## src/rtl/apb_master_arbiter.sv

```systemverilog
// APB3 master shared by two requesters under round-robin arbitration; all outputs registered.
// Zero-wait transfer acks three cycles after req is seen in IDLE; each pready=0 cycle adds one.
module apb_master_arbiter #(
  parameter int NSLV    = 8,
  parameter int TIMEOUT = 255,
  parameter int SELW    = 3
) (
  input  logic            clk,
  input  logic            rst_n,
  input  logic            m0_req,
  input  logic            m0_write,
  input  logic [SELW-1:0] m0_sel,
  input  logic [31:0]     m0_addr,
  input  logic [31:0]     m0_wdata,
  output logic            m0_ack,
  output logic            m0_err,
  output logic [31:0]     m0_rdata,
  input  logic            m1_req,
  input  logic            m1_write,
  input  logic [SELW-1:0] m1_sel,
  input  logic [31:0]     m1_addr,
  input  logic [31:0]     m1_wdata,
  output logic            m1_ack,
  output logic            m1_err,
  output logic [31:0]     m1_rdata,
  output logic [NSLV-1:0] psel,
  output logic            penable,
  output logic            pwrite,
  output logic [31:0]     paddr,
  output logic [31:0]     pwdata,
  input  logic            pready,
  input  logic [31:0]     prdata,
  output logic            busy
);

  localparam int CW = (TIMEOUT > 0) ? $clog2(TIMEOUT + 1) : 1;

  typedef enum logic [1:0] {S_IDLE, S_SETUP, S_ACCESS, S_DONE} state_t;

  state_t          r_state;
  logic            r_last;
  logic            r_gnt;
  logic [CW-1:0]   r_cnt;

  logic            w_any;
  logic            w_g;
  logic            w_write;
  logic [SELW-1:0] w_sel;
  logic [31:0]     w_addr;
  logic [31:0]     w_wdata;
  logic            w_bad;
  logic            w_tmo;
  logic [NSLV-1:0] w_onehot;
  logic            w_fin;
  logic            w_fin_g;
  logic            w_fin_err;
  logic [31:0]     w_fin_rdata;

  // On a tie the requester that did not win last time is granted.
  assign w_any    = m0_req | m1_req;
  assign w_g      = (m0_req & m1_req) ? ~r_last : m1_req;
  assign w_write  = w_g ? m1_write : m0_write;
  assign w_sel    = w_g ? m1_sel   : m0_sel;
  assign w_addr   = w_g ? m1_addr  : m0_addr;
  assign w_wdata  = w_g ? m1_wdata : m0_wdata;
  assign w_bad    = 32'(w_sel) >= 32'(NSLV);
  assign w_onehot = NSLV'(1) << w_sel;
  assign w_tmo    = (TIMEOUT != 0) && (32'(r_cnt) == 32'(TIMEOUT - 1));

  // Transfer completes on this edge: bad select from IDLE, or ready/timeout in ACCESS.
  assign w_fin       = ((r_state == S_IDLE) && w_any && w_bad) ||
                       ((r_state == S_ACCESS) && (pready || w_tmo));
  assign w_fin_g     = (r_state == S_IDLE) ? w_g : r_gnt;
  assign w_fin_err   = (r_state == S_IDLE) ? 1'b1 : ~pready;
  assign w_fin_rdata = ((r_state == S_ACCESS) && pready && !pwrite) ? prdata : 32'h0;

  always_ff @(posedge clk) begin
    if (!rst_n) begin
      r_state  <= S_IDLE;
      r_last   <= 1'b1;
      r_gnt    <= 1'b0;
      r_cnt    <= '0;
      psel     <= '0;
      penable  <= 1'b0;
      pwrite   <= 1'b0;
      paddr    <= 32'h0;
      pwdata   <= 32'h0;
      busy     <= 1'b0;
      m0_ack   <= 1'b0;
      m0_err   <= 1'b0;
      m0_rdata <= 32'h0;
      m1_ack   <= 1'b0;
      m1_err   <= 1'b0;
      m1_rdata <= 32'h0;
    end else begin
      m0_ack <= 1'b0;
      m1_ack <= 1'b0;
      case (r_state)
        S_IDLE: begin
          if (w_any) begin
            r_last <= w_g;
            r_gnt  <= w_g;
            pwrite <= w_write;
            paddr  <= w_addr;
            pwdata <= w_wdata;
            busy   <= 1'b1;
            if (w_bad) begin
              r_state <= S_DONE;
            end else begin
              r_state <= S_SETUP;
              psel    <= w_onehot;
            end
          end
        end
        S_SETUP: begin
          penable <= 1'b1;
          r_cnt   <= '0;
          r_state <= S_ACCESS;
        end
        S_ACCESS: begin
          if (w_fin) begin
            r_state <= S_DONE;
            psel    <= '0;
            penable <= 1'b0;
          end else if (r_cnt != CW'(TIMEOUT)) begin
            r_cnt <= r_cnt + 1'b1;
          end
        end
        S_DONE: begin
          r_state <= S_IDLE;
          busy    <= 1'b0;
        end
        default: r_state <= S_IDLE;
      endcase
      // Response lands in DONE; the other requester's rdata/err are left untouched.
      if (w_fin) begin
        if (w_fin_g) begin
          m1_ack   <= 1'b1;
          m1_err   <= w_fin_err;
          m1_rdata <= w_fin_rdata;
        end else begin
          m0_ack   <= 1'b1;
          m0_err   <= w_fin_err;
          m0_rdata <= w_fin_rdata;
        end
      end
    end
  end

endmodule

```

## config.mk

```make
export PLATFORM = ihp-sg13g2
export DESIGN_NAME = apb_master_arbiter
export DESIGN_NICKNAME = d
export VERILOG_FILES = /design/src/rtl/apb_master_arbiter.sv
export SDC_FILE = /design/constraint.sdc
export NUM_CORES = 1
export LEC_CHECK = 0
export ABC_AREA = 1
export BUFFER_PORTS_ARGS = -buffer_cell sg13g2_buf_2
export CORE_MARGIN = 18
export CORE_UTILIZATION = 54
export CTS_CLUSTER_SIZE = 5
export DETAILED_ROUTE_END_ITERATION = 8
export GPL_ROUTABILITY_DRIVEN = 0
export PLACE_DENSITY = 0.85
export SLEW_MARGIN = 30
export SYNTH_ARGS = -nofsm -noshare
export SYNTH_HDL_FRONTEND = slang
export SYNTH_SLANG_ARGS = --single-unit
```

## constraint.sdc

```tcl
create_clock -name clk -period 2.93 [get_ports clk]
set_clock_uncertainty 0.15 [all_clocks]
set_input_delay 0.293 -clock clk [delete_from_list [all_inputs] [get_ports clk]]
set_output_delay 0.293 -clock clk [all_outputs]
set_load 0.02 [all_outputs]
```

==> results of run 1 <==
## final cells by class
type,count,area share (%)
Inverter,38,1.11
Sequential cell,155,36.6
Clock buffer,49,7.25
Tie cell,155,5.42
Clock inverter,5,0.131
Multi-Input combinational cell,590,23.8
Timing Repair Buffer,516,25.7
## flip-flops by register name, summed over array words and instances, names as in the netlist
signal    count
m0_rdata     32
m1_rdata     32
paddr        32
pwdata       32
psel          8
r_cnt         8
r_state       2
busy          1
m0_ack        1
m0_err        1
m1_ack        1
m1_err        1
penable       1
pwrite        1
r_gnt         1
r_last        1
## worst reg2reg max path, stage delays in order, from the launching register on
cell and delay, ns:
dfrbpq_1 0.21, nor2_1 0.15, o21ai_1 0.23, inv_2 0.13
buf_1 0.18, buf_1 0.24, buf_1 0.25, buf_1 0.24
o21ai_1 0.09, a21oi_1 0.10, dlygate4sd3_1 0.40
## cells in the mapped netlist
cell / number
a21oi_1: 199
and2_1: 1
buf_1: 34
buf_2: 14
buf_4: 10
buf_8: 8
dfrbpq_1: 155
inv_1: 31
inv_2: 4
inv_4: 3
nand2_1: 110
nand2_2: 6
nand2b_1: 5
nand3_1: 5
nor2_1: 131
nor2_2: 1
nor2b_1: 14
nor3_1: 4
nor3_2: 2
o21ai_1: 112
tiehi: 1
## logic make-up after synthesis
group | after synthesis | synth area share [%]
AO/OA/AOI/OAI | 311 | 20.9
buffers and inverters | 104 | 6.96
other | 1 | 0.0538
flip-flops | 155 | 56.3
AND/OR/NAND/NOR | 279 | 15.7
## layout by cell type, fill, tap and decap left out
cell / netlist / routed
o21ai_1: 112 / 112
buf_16: 0 / 16
buf_2: 14 / 316
nor2_2: 1 / 1
inv_4: 3 / 3
nand2_1: 110 / 110
nor3_1: 4 / 4
and2_1: 1 / 1
tiehi: 1 / 155
nand2b_1: 5 / 5
nor2_1: 131 / 131
buf_1: 34 / 88
nand2_2: 6 / 6
nor3_2: 2 / 2
dfrbpq_1: 155 / 155
inv_2: 4 / 4
a21oi_1: 199 / 199
inv_1: 31 / 36
dlygate4sd3_1: 0 / 112
nand3_1: 5 / 5
buf_8: 8 / 33
nor2b_1: 14 / 14
## layer usage
layer	vias to the layer above	GRT usage (%)	share of wire (%)
Metal1	4113	-	-
Metal2	4255	42.9	48
Metal3	662	23.2	40
Metal4	26	3.15	12
Metal5	-	0	0.28
## path summary, 6_finish.rpt
| check | cells past startpoint | startpoint | end |
|---|---|---|---|
| setup reg to reg | 10 | r_state[1] | pwdata[9] |
| hold / removal | 3 | m0_addr[2] | paddr[2] |
| setup / recovery | 10 | r_state[1] | pwdata[9] |
| hold reg to reg | 2 | r_cnt[5] | r_cnt[5] |
## power by group
group	total, mW	internal (mW)	switching [mW]
sequential	3.16	3.08	0.0832
combinational	0.936	0.390	0.546
clock	2.39	1.62	0.762
## metrics by stage
step / util (%) / power, mW / worst slack, ns / cell area, sq um
CTS: 84.9 / 6.35 / 0.644 / 20700
global placement: 71.3 / 3.85 / 1.07 / 17400
floorplan: - / 3.56 / 1.65 / 14600
finish: 85.1 / 6.49 / 0.454 / 20800
global route: 85.1 / 6.66 / 0.269 / 20800
detailed placement: 71.3 / 3.87 / 0.958 / 17400
==> summary.md, run 1 <==
| Metric | Value |
|---|---|
| First-pass GRT wire length | `between 60 and 70 mm` |
| Buffers & Inverters on Critical Path | `6` |
| Highest clock rate | `404 MHz` |
| Die Area | `37600 sq um` |
| Flop2flop setup slack | `0.45 ns` |
| CTS sink count | `between 150 and 200` |
| Post-Place Cells | `1342` |
| Leak | `433 nW` |
| Residual DRC | `0` |
| Fin Hold WS | `0.0140 ns` |
| Hold WC Path Type | `in -> reg` |
| Vias in the first global route | `a little under 9k` |
| Final Max Slew Viols | `0` |
| P&R area growth vs syn | `54.0%` |
| Drt pass-1 iters | `4` |
| Failing checks | `fanout limit` |
| Crit path max-delay cell type | `dlygate4sd3_1` |
| Mapped Cells | `850` |
| Setup crit end kind | `register` |
| Wirelength per Cell | `32.0 microns` |
| Crit path launch type | `register` |
| CTS root buf | `buf_8` |
| Synthesized area per cell | `approximately 16 sq um` |
| Die Ht | `about 190 microns` |
| Critical path, cell by cell | `nor2_1, o21ai_1, inv_2, buf_1, buf_1, buf_1, buf_1, o21ai_1, a21oi_1, dlygate4sd3_1` |
| Vias/cell | `6.01` |
| Synth cell types | `21` |
| Cts repair resizes | `0` |
| FF+latch count, synth | `155` |
| Peak VDD IR | `0.00477 V` |
| Final #Nets | `around 1.7k` |
| Antenna Nets Post-Route | `0` |
| Slew Limit Headroom | `between 80 and 90%` |
| Sequential fraction of the synthesis area | `between 50% and 60%` |
| Port Buffers | `between 300 and 400` |
| Total track usage | `16.7%` |
| DP HPWL | `29.4 mm` |
| Antenna violations before repair | `0` |
| Max-fanout violation count | `1` |
| Crit path time final | `2.48 ns` |
| Initial Util | `55.2%` |
| PD cells | `between 300 and 400 nW/um^2` |
| Post-synth top area share | `56.3%` |
| Worst Path Arrival | `2.59 ns` |
| Worst EP required | `3.04 ns` |
| Share of cells above drive strength 1 | `25.3%` |
| CP Max Fanout | `8` |
| Setup bufs post-CTS | `0` |
| Most frequent CP cell | `buf_1` |
| TAP cells | `0` |
| Setup violators final | `0` |
| Final hold vios | `0` |
| Clock buffer count from CTS | `49` |
| CP max stage delay | `0.40 ns` |
| Die W | `194 microns` |
| Clock Path Buffers | `3` |
| Worst Tran Pin Value | `0.364 ns` |
| Area of the multi-input gates | `4940 sq um` |
| H-tree depth | `5` |
| Drt first-iter violations | `993` |
| Final-layout fill cell count | `787` |
| Area contributors post-synth | `dfrbpq_1 (56%), a21oi_1 (13%), o21ai_1 (7.5%), nor2_1 (7.1%), nand2_1 (5.9%)` |
| Largest net degree at the start of global routing | `17` |
| Synth Cell Area | `13500 sq um` |
| Seq. cell area | `7590 sq um` |
| Max-Cap Viols | `0` |
| RSZ-0062 raised after global routing | `no` |
| Metal3 routed WL | `19.1 mm` |
| Via Count | `9056` |
| Post-synth top area cell | `dfrbpq_1` |
| Fin Setup TNS | `0 ns` |
| WS Path Type | `reg -> reg` |
| # IOs | `316` |
| Cell Rows | `41` |
| Wl on Metal2 | `23.2 mm` |
| CTS tree | `built` |
| Routed Metal4 length | `~5.7 mm` |
| DRT Wirelength | `48.2 mm` |
| # hold bufs at CTS | `110` |
| Fin cells | `1508` |
| Remaining Overflow, GRT | `0` |
| CP delay by family, top | `buffers and inverters` |
| Fin crit share | `84.5%` |
| Antenna cells | `0` |
| Yosys warnings | `1` |
| Status | `finished with violations` |
| CORE AREA | `24400 sq um` |
| Worst skew pair latency | `0.38 ns` |
| Clock transition at path regs | `0.03 ns` |
Power figures use the tool's default switching activity.
==> inputs of run 2 (changes only) <==
Settings changed: ABC_AREA 1 to 0, CORE_UTILIZATION 54 to 46, PLACE_DENSITY 0.85 to 0.75.
Clock period 2.93 ns to 2.01 ns, I/O delays scaled along.
==> summary.md, run 2 <==
| Metric | Value |
|---|---|
| CP Max Fanout | `8 (unchanged)` |
| Mapped Cells | `809 (-4.8%)` |
| Area contributors post-synth | `dfrbpq_1 (54%), mux2_1 (8.8%), nor2_1 (7.5%), nand3_1 (5.4%), o21ai_1 (4.8%)` |
| Sequential Power Share | `48.4% (-0.4 points)` |
| Synth Cell Area | `14100 sq um (+4.2%)` |
| Drt pass-1 iters | `5 (+1)` |
| Max-Cap Viols | `0 (unchanged)` |
| Setup violators final | `0 (unchanged)` |
| Synthesized area per cell | `17.4 sq um (+9.5%)` |
| Vias in the first global route | `8440 (-4.0%)` |
| Share of cells above drive strength 1 | `25.2% (-0.068 points)` |
| Sequential fraction of the synthesis area | `54.0% (-2.3 points)` |
| Crit path time final | `1.89 ns` |
| Die Ht | `211 microns (+8.6%)` |
| Clock power frac | `36.6% (-0.2 points)` |
| Synth cell types | `31 (+48%)` |
| Psw | `1.90 mW (+37%)` |
| Critical Path End | `paddr[5]` |
| Slew Limit Headroom | `89.3% (+3.8 points)` |
| Yosys warnings | `1 (unchanged)` |
| Final Max Slew Viols | `0 (unchanged)` |
| Hold WC Path Type | `in -> reg` |
| Combinational cell fraction of total power | `15.0% (+0.6 points)` |
| Crit path launch type | `input port` |
| Metal3 routed WL | `16.2 mm (-15%)` |
| Final-layout fill cell count | `1199 (+52%)` |
| Antenna Nets Post-Route | `0 (unchanged)` |
| TAP cells | `0 (unchanged)` |
| Area of the multi-input gates | `5560 sq um (+12%)` |
| Worst Path Arrival | `1.98 ns (-0.61 ns)` |
| Final hold vios | `0 (unchanged)` |
| Fin Setup TNS | `0 ns (unchanged)` |
| Worst EP required | `2.11 ns (-0.93 ns)` |
| Worst skew pair latency | `0.37 ns (about the same)` |
| Clock transition at path regs | `0.03 ns (about the same)` |
| Top cells by count, synth | `dfrbpq_1 (155), nor2_1 (146), nand3_1 (83)` |
| Failing checks | `fanout limit` |
| Post-synth top area share | `54.0% (-2.3 points)` |
| CTS root buf | `buf_8` |
| Antenna cells | `0 (unchanged)` |
| Seq. cell area | `7590 sq um (unchanged)` |
| H-tree depth | `5 (unchanged)` |
| HP Start | `pready` |
| Sw frac | `20.2% (-1.2 points)` |
| Clock Path Buffers | `3 (unchanged)` |
| Most common cell after layout, fill and taps aside | `buf_2` |
| DRT Wirelength | `44.1 mm (-8.4%)` |
| Wirelength per Cell | `29.0 microns (-9.1%)` |
| Port Buffers | `315 (unchanged)` |
| Drt first-iter violations | `604 (-39%)` |
| Setup crit end kind | `register` |
| RR Endpoint | `paddr[5]` |
| Tot Pwr | `9.41 mW (+45%)` |
| P&R area growth vs syn | `57.4%` |
| Remaining Overflow, GRT | `0 (unchanged)` |
| Most common cell in the netlist | `dfrbpq_1` |
| CTS sink count | `155 (unchanged)` |
| Vias/cell | `5.65 (-5.9%)` |
| Cell Rows | `45 (+9.8%)` |
| Max-fanout violation count | `1 (unchanged)` |
| RSZ-0062 raised after global routing | `no` |
| Final #Nets | `1690 (+0.72%)` |
| Flop2flop setup slack | `0.18 ns (-0.27 ns)` |
| Antenna violations before repair | `0 (unchanged)` |
| # IOs | `316 (unchanged)` |
| Routed Metal4 length | `3.66 mm (-36%)` |
| Post-Place Cells | `1307 (-2.6%)` |
| Post-synth top area cell | `dfrbpq_1` |
| Highest clock rate | `530 MHz` |
| FF-to-FF path depth | `9 (-1)` |
| Residual DRC | `0 (unchanged)` |
| Beginning of the critical path | `m1_req` |
| PD cells | `426 nW/um^2 (+36%)` |
| First-pass GRT wire length | `64.9 mm (-6.1%)` |
| CTS tree | `built` |
| Die Area | `44400 sq um (+18%)` |
| Fin crit share | `93.9%` |
| Status | `finished with violations` |
| Peak VDD IR | `0.00594 V (+25%)` |
| Reg-to-Reg Start | `r_last` |
| Die W | `211 microns (+8.6%)` |
| WS Path Type | `in -> reg` |
| Most frequent cells in the layout | `buf_2 (322), dlygate4sd3_1 (159), dfrbpq_1 (155), tiehi (155), nor2_1 (145)` |
| Fin cells | `1520 (+0.80%)` |
| Clock buffer count from CTS | `49 (unchanged)` |
| Worst Tran Pin Value | `0.269 ns (-0.0950 ns)` |
| Initial Util | `47.4% (-7.8 points)` |
| Final worst setup slack | `0.123 ns (-0.330 ns)` |
| Wl on Metal2 | `24.2 mm (+4.5%)` |
| Synth Flop Type | `dfrbpq_1` |
| DP HPWL | `29.2 mm (-0.64%)` |
| CORE AREA | `29600 sq um (+21%)` |
| Via Count | `8590 (-5.1%)` |
| Final instance area | `22100 sq um (+6.5%)` |
| Largest net degree at the start of global routing | `17 (unchanged)` |
| FF+latch count, synth | `155 (unchanged)` |
| Leak | `676 nW (+56%)` |
| Dpl ws | `0.268 ns (-0.691 ns)` |
| Total track usage | `13.0% (-3.7 points)` |
| Internal | `7.51 mW (+47%)` |
| Placed cell areas | `18000 sq um (+3.3%)` |
==> run 2: changes by cell type after synthesis, sizes merged, moves of 8 or more <==
cell / before / now
a21oi: 199 / 21
inv: 38 / 6
mux2: 0 / 68
nand2: 116 / 76
nand3: 5 / 83
nor2: 132 / 147
nor2b: 14 / 6
nor3: 6 / 67
o21ai: 112 / 74
==> run 2: layout make-up <==
class / count / share of cell area, %
Sequential cell: 155 / 34.3
Clock buffer: 49 / 6.80
Clock inverter: 5 / 0.123
Tie cell: 155 / 5.09
Inverter: 6 / 0.148
Multi-Input combinational cell: 577 / 25.1
Timing Repair Buffer: 573 / 28.4
==> run 2: through the flow <==
stage          hold WS [ns]  util, %
2_1_floorplan         0.129        -
3_3_place_gp          0.124     60.6
3_5_place_dp          0.136     60.6
4_1_cts           0.0000497     74.4
5_1_grt             0.00880     74.6
6_report             0.0120     74.6
==> run 2: worst min-delay path by stage <==
stage | slack [ns] | to | depth (start not counted)
after CTS | 0.00005 | paddr[17] | 4
after detailed placement | 0.14 | m1_rdata[8] | 2
after floorplan | 0.13 | r_cnt[7] | 2
final | 0.01 | m0_err | 4
after global routing | 0.009 | paddr[10] | 4
after global placement | 0.12 | m1_err | 2
==> run 2: power by group through the flow <==
stage	Combinational, mW	Clock, mW	Sequential [mW]
after floorplan	0.549	0	4.68
after global placement	1.10	0	4.58
after detailed placement	1.12	0	4.58
after CTS	1.35	3.44	4.55
after global routing	1.52	3.61	4.57
final	1.41	3.44	4.56
==> run 2: logic make-up after synthesis <==
logic type      Yosys count  synth area share, %
compound gates           99                 6.52
simple gates            408                 24.0
buf+inv                  76                 6.39
mux                      68                 8.78
other cells               1               0.0517
xor+xnor                  2                0.207
flops                   155                 54.0
==> run 2: what timing repair did <==
| action | CTS | global route |
|---|---|---|
| resized for setup | 0 | 5 |
| hold buffers | 157 | 2 |
| endpoints found under the hold margin | 128 | 1 |
| endpoints found under the setup margin | 0 | 37 |
| setup buffers | 0 | 0 |
==> run 2: critical path, stage by stage <==
cell and delay (ns):
dlygate4sd3_1 0.35, buf_2 0.10, inv_1 0.08, nor2_2 0.12
buf_8 0.12, buf_2 0.15, buf_1 0.16, mux2_1 0.19
dlygate4sd3_1 0.39, nor2_1 0.08, nor3_1 0.05
==> run 2: routing by layer <==
layer | up-vias | track usage [%] | part of all wire, %
Metal1 | 4161 | - | -
Metal2 | 3998 | 36.1 | 55
Metal3 | 429 | 16.8 | 37
Metal4 | 2 | 1.60 | 8.3
Metal5 | - | 0 | 0.027
==> inputs of run 3 (changes only) <==
Settings changed: CORE_UTILIZATION 46 to 45, PLACE_DENSITY 0.75 to 0.71.
Clock period 2.01 ns to 1.8 ns, I/O delays scaled along.
==> summary.md, run 3 (same netlist as run 2, synthesis figures left out) <==
| Metric | Value |
|---|---|
| DRT Wirelength | `42.0 mm (-4.8%)` |
| Fin cells | `1537 (+1.1%)` |
| Clock transition at path regs | `0.02 ns (about the same)` |
| Clock buffer count from CTS | `49 (unchanged)` |
| Most common cell after layout, fill and taps aside | `buf_2` |
| Failing checks | `hold timing, fanout limit` |
| Crit path max-delay cell type | `dlygate4sd3_1` |
| CTS sink count | `155 (unchanged)` |
| Flop2flop setup slack | `0.12 ns (-0.06 ns)` |
| RSZ-0062 raised after global routing | `no` |
| WS Path Type | `in -> reg` |
| Wl on Metal2 | `23.3 mm (-3.9%)` |
| Total track usage | `12.1% (-0.88 points)` |
| Setup violators final | `0 (unchanged)` |
| First-pass GRT wire length | `62.4 mm (-3.8%)` |
| CTS root buf | `buf_8` |
| Fin Hold WS | `-0.00253 ns (-0.0146 ns)` |
| TAP cells | `0 (unchanged)` |
| Vias/cell | `5.50 (-2.7%)` |
| Worst EP required | `1.89 ns (-0.22 ns)` |
| Vias in the first global route | `8506 (+0.78%)` |
| Drt pass-1 iters | `5 (unchanged)` |
| Worst skew pair latency | `0.37 ns (about the same)` |
| Critical path depth | `11 (unchanged)` |
| Antenna Nets Post-Route | `0 (unchanged)` |
| Fin Setup TNS | `0 ns (unchanged)` |
| Peak VDD IR | `0.00659 V (+11%)` |
| Final core occ | `73.1% (-1.5 points)` |
| PD cells | `468 nW/um^2 (+9.9%)` |
| Final hold vios | `1 (+1)` |
| Remaining Overflow, GRT | `0 (unchanged)` |
| Antenna cells | `0 (unchanged)` |
| Metal3 routed WL | `16.0 mm (-1.4%)` |
| Worst Path Arrival | `1.85 ns (-0.13 ns)` |
| Max-fanout violation count | `1 (unchanged)` |
| Wirelength per Cell | `27.4 microns (-5.8%)` |
| # IOs | `316 (unchanged)` |
| Cell Rows | `46 (+2.2%)` |
| P&R area growth vs syn | `59.4%` |
| Clock Path Buffers | `3 (unchanged)` |
| Port Buffers | `315 (unchanged)` |
| Placed cell areas | `18000 sq um (+0.32%)` |
| Slew Limit Headroom | `89.5% (+0.19 points)` |
| Leak | `720 nW (+6.5%)` |
| Beginning of the critical path | `m0_req` |
| Final instance area | `22400 sq um (+1.3%)` |
| Crit path time final | `1.76 ns` |
| Max-Cap Viols | `0 (unchanged)` |
| Residual DRC | `0 (unchanged)` |
| Setup crit end kind | `register` |
| Initial Util | `45.9% (-1.5 points)` |
| Top Metal Used | `Metal5` |
| Antenna violations before repair | `0 (unchanged)` |
| CORE AREA | `30600 sq um (+3.3%)` |
| Final-layout fill cell count | `1294 (+7.9%)` |
| H-tree depth | `5 (unchanged)` |
| Via Count | `8455 (-1.6%)` |
| FF-to-FF path depth | `9 (unchanged)` |
| Hold WC Path Type | `in -> reg` |
| Post-Place Cells | `1307 (unchanged)` |
| Routed Metal4 length | `2.73 mm (-25%)` |
| Die Ht | `213 microns (+0.92%)` |
| Final #Nets | `1707 (+1.0%)` |
| Largest net degree at the start of global routing | `17 (unchanged)` |
| Buffers & Inverters on Critical Path | `6 (-1)` |
| Share of cells above drive strength 1 | `25.8% (+0.57 points)` |
| DP HPWL | `29.1 mm (-0.42%)` |
| Fin crit share | `97.8%` |
| Worst Tran Pin Value | `0.264 ns (-0.00484 ns)` |
| Die Area | `45200 sq um (+1.8%)` |
| Crit path launch type | `input port` |
| Final Max Slew Viols | `0 (unchanged)` |
| Reg-to-Reg Start | `r_last` |
| CTS tree | `built` |
| Critical Path End | `paddr[24]` |
| CP max stage delay | `0.38 ns (about the same)` |
| Critical path, cell by cell | `dlygate4sd3_1, buf_2, and2_2, nor2_2, buf_8, buf_8, buf_4, mux2_1, dlygate4sd3_1, nor2_1, nor3_1` |
| RR Endpoint | `paddr[24]` |
| Drt first-iter violations | `497 (-18%)` |
| CP Max Fanout | `8 (unchanged)` |
| Most frequent cells in the layout | `buf_2 (329), dlygate4sd3_1 (168), dfrbpq_1 (155), tiehi (155), nor2_1 (145)` |
| CP delay by family, top | `buffers and inverters` |
| Die W | `213 microns (+0.92%)` |
| Highest clock rate | `568 MHz` |
| Status | `finished with violations` |
run 3: changes by cell type in the layout (fill, tap and decap cells not counted):
cell	before	now
buf_4	1	2
nand2_1	74	73
dlygate4sd3_1	159	168
nand2_2	2	3
and2_1	5	4
buf_2	322	329
and2_2	0	1
buf_1	86	83
buf_8	38	41
run 3: worst register-to-register path, stage by stage, from the launching register on:
cell and delay [ns]:
dfrbpq_1 0.19, and2_2 0.11, nor2_2 0.08, buf_8 0.11
buf_8 0.09, buf_4 0.13, mux2_1 0.17, dlygate4sd3_1 0.38
nor2_1 0.09, nor3_1 0.06
run 3: what timing repair did:
item | 4_1_cts | 5_1_grt
setup endpoints to repair | 0 | 72
setup buffers | 0 | 8
gates resized for setup | 0 | 11
hold endpoints to repair | 134 | 0
hold buffers | 169 | 0
run 3: final cells by class:
type                       instances  area [sq um]  area share [%]
timing repair buffer             590          6550            29.2
inverter                           6          32.7           0.146
tie                              155          1120            5.02
sequential                       155          7590            33.9
clock inverter                     5          27.2           0.122
multi-input combinational        577          5560            24.8
clock buffer                      49          1500            6.72
run 3: metrics by stage:
| stage | total power [mW] | setup slack, ns | hold WS (ns) |
|---|---|---|---|
| global placement | 6.35 | 0.237 | 0.132 |
| detailed placement | 6.37 | 0.138 | 0.135 |
| CTS | 10.4 | 0.0115 | 0.000101 |
| global route | 10.8 | 0.000920 | 0.00158 |
| floorplan | 5.84 | 0.437 | 0.129 |
| finish | 10.5 | 0.0404 | -0.00253 |
run 3: worst min path at each step:
stage               slack, ns         start  depth (start not counted)      endpoint
finish                 -0.003      m1_write                          4        pwrite
CTS                    0.0001      m0_write                          4        pwrite
global route            0.002      m1_write                          4        pwrite
global placement         0.13  m0_rdata[13]                          2  m0_rdata[13]
floorplan                0.13    prdata[30]                          2  m0_rdata[30]
detailed placement       0.13  m0_rdata[19]                          2  m0_rdata[19]
run 3: routing by layer:
metal   track usage, %  up-vias
Metal3            16.5      342
Metal2            32.7     3911
Metal4            1.30        2
Metal1               -     4200
Metal5               0        -
run 3: power breakdown:
group	switching (mW)	internal, mW	total (mW)
clock network	1.16	2.64	3.81
logic	0.809	0.773	1.58
registers	0.0945	4.99	5.08
total	2.07	8.40	10.5
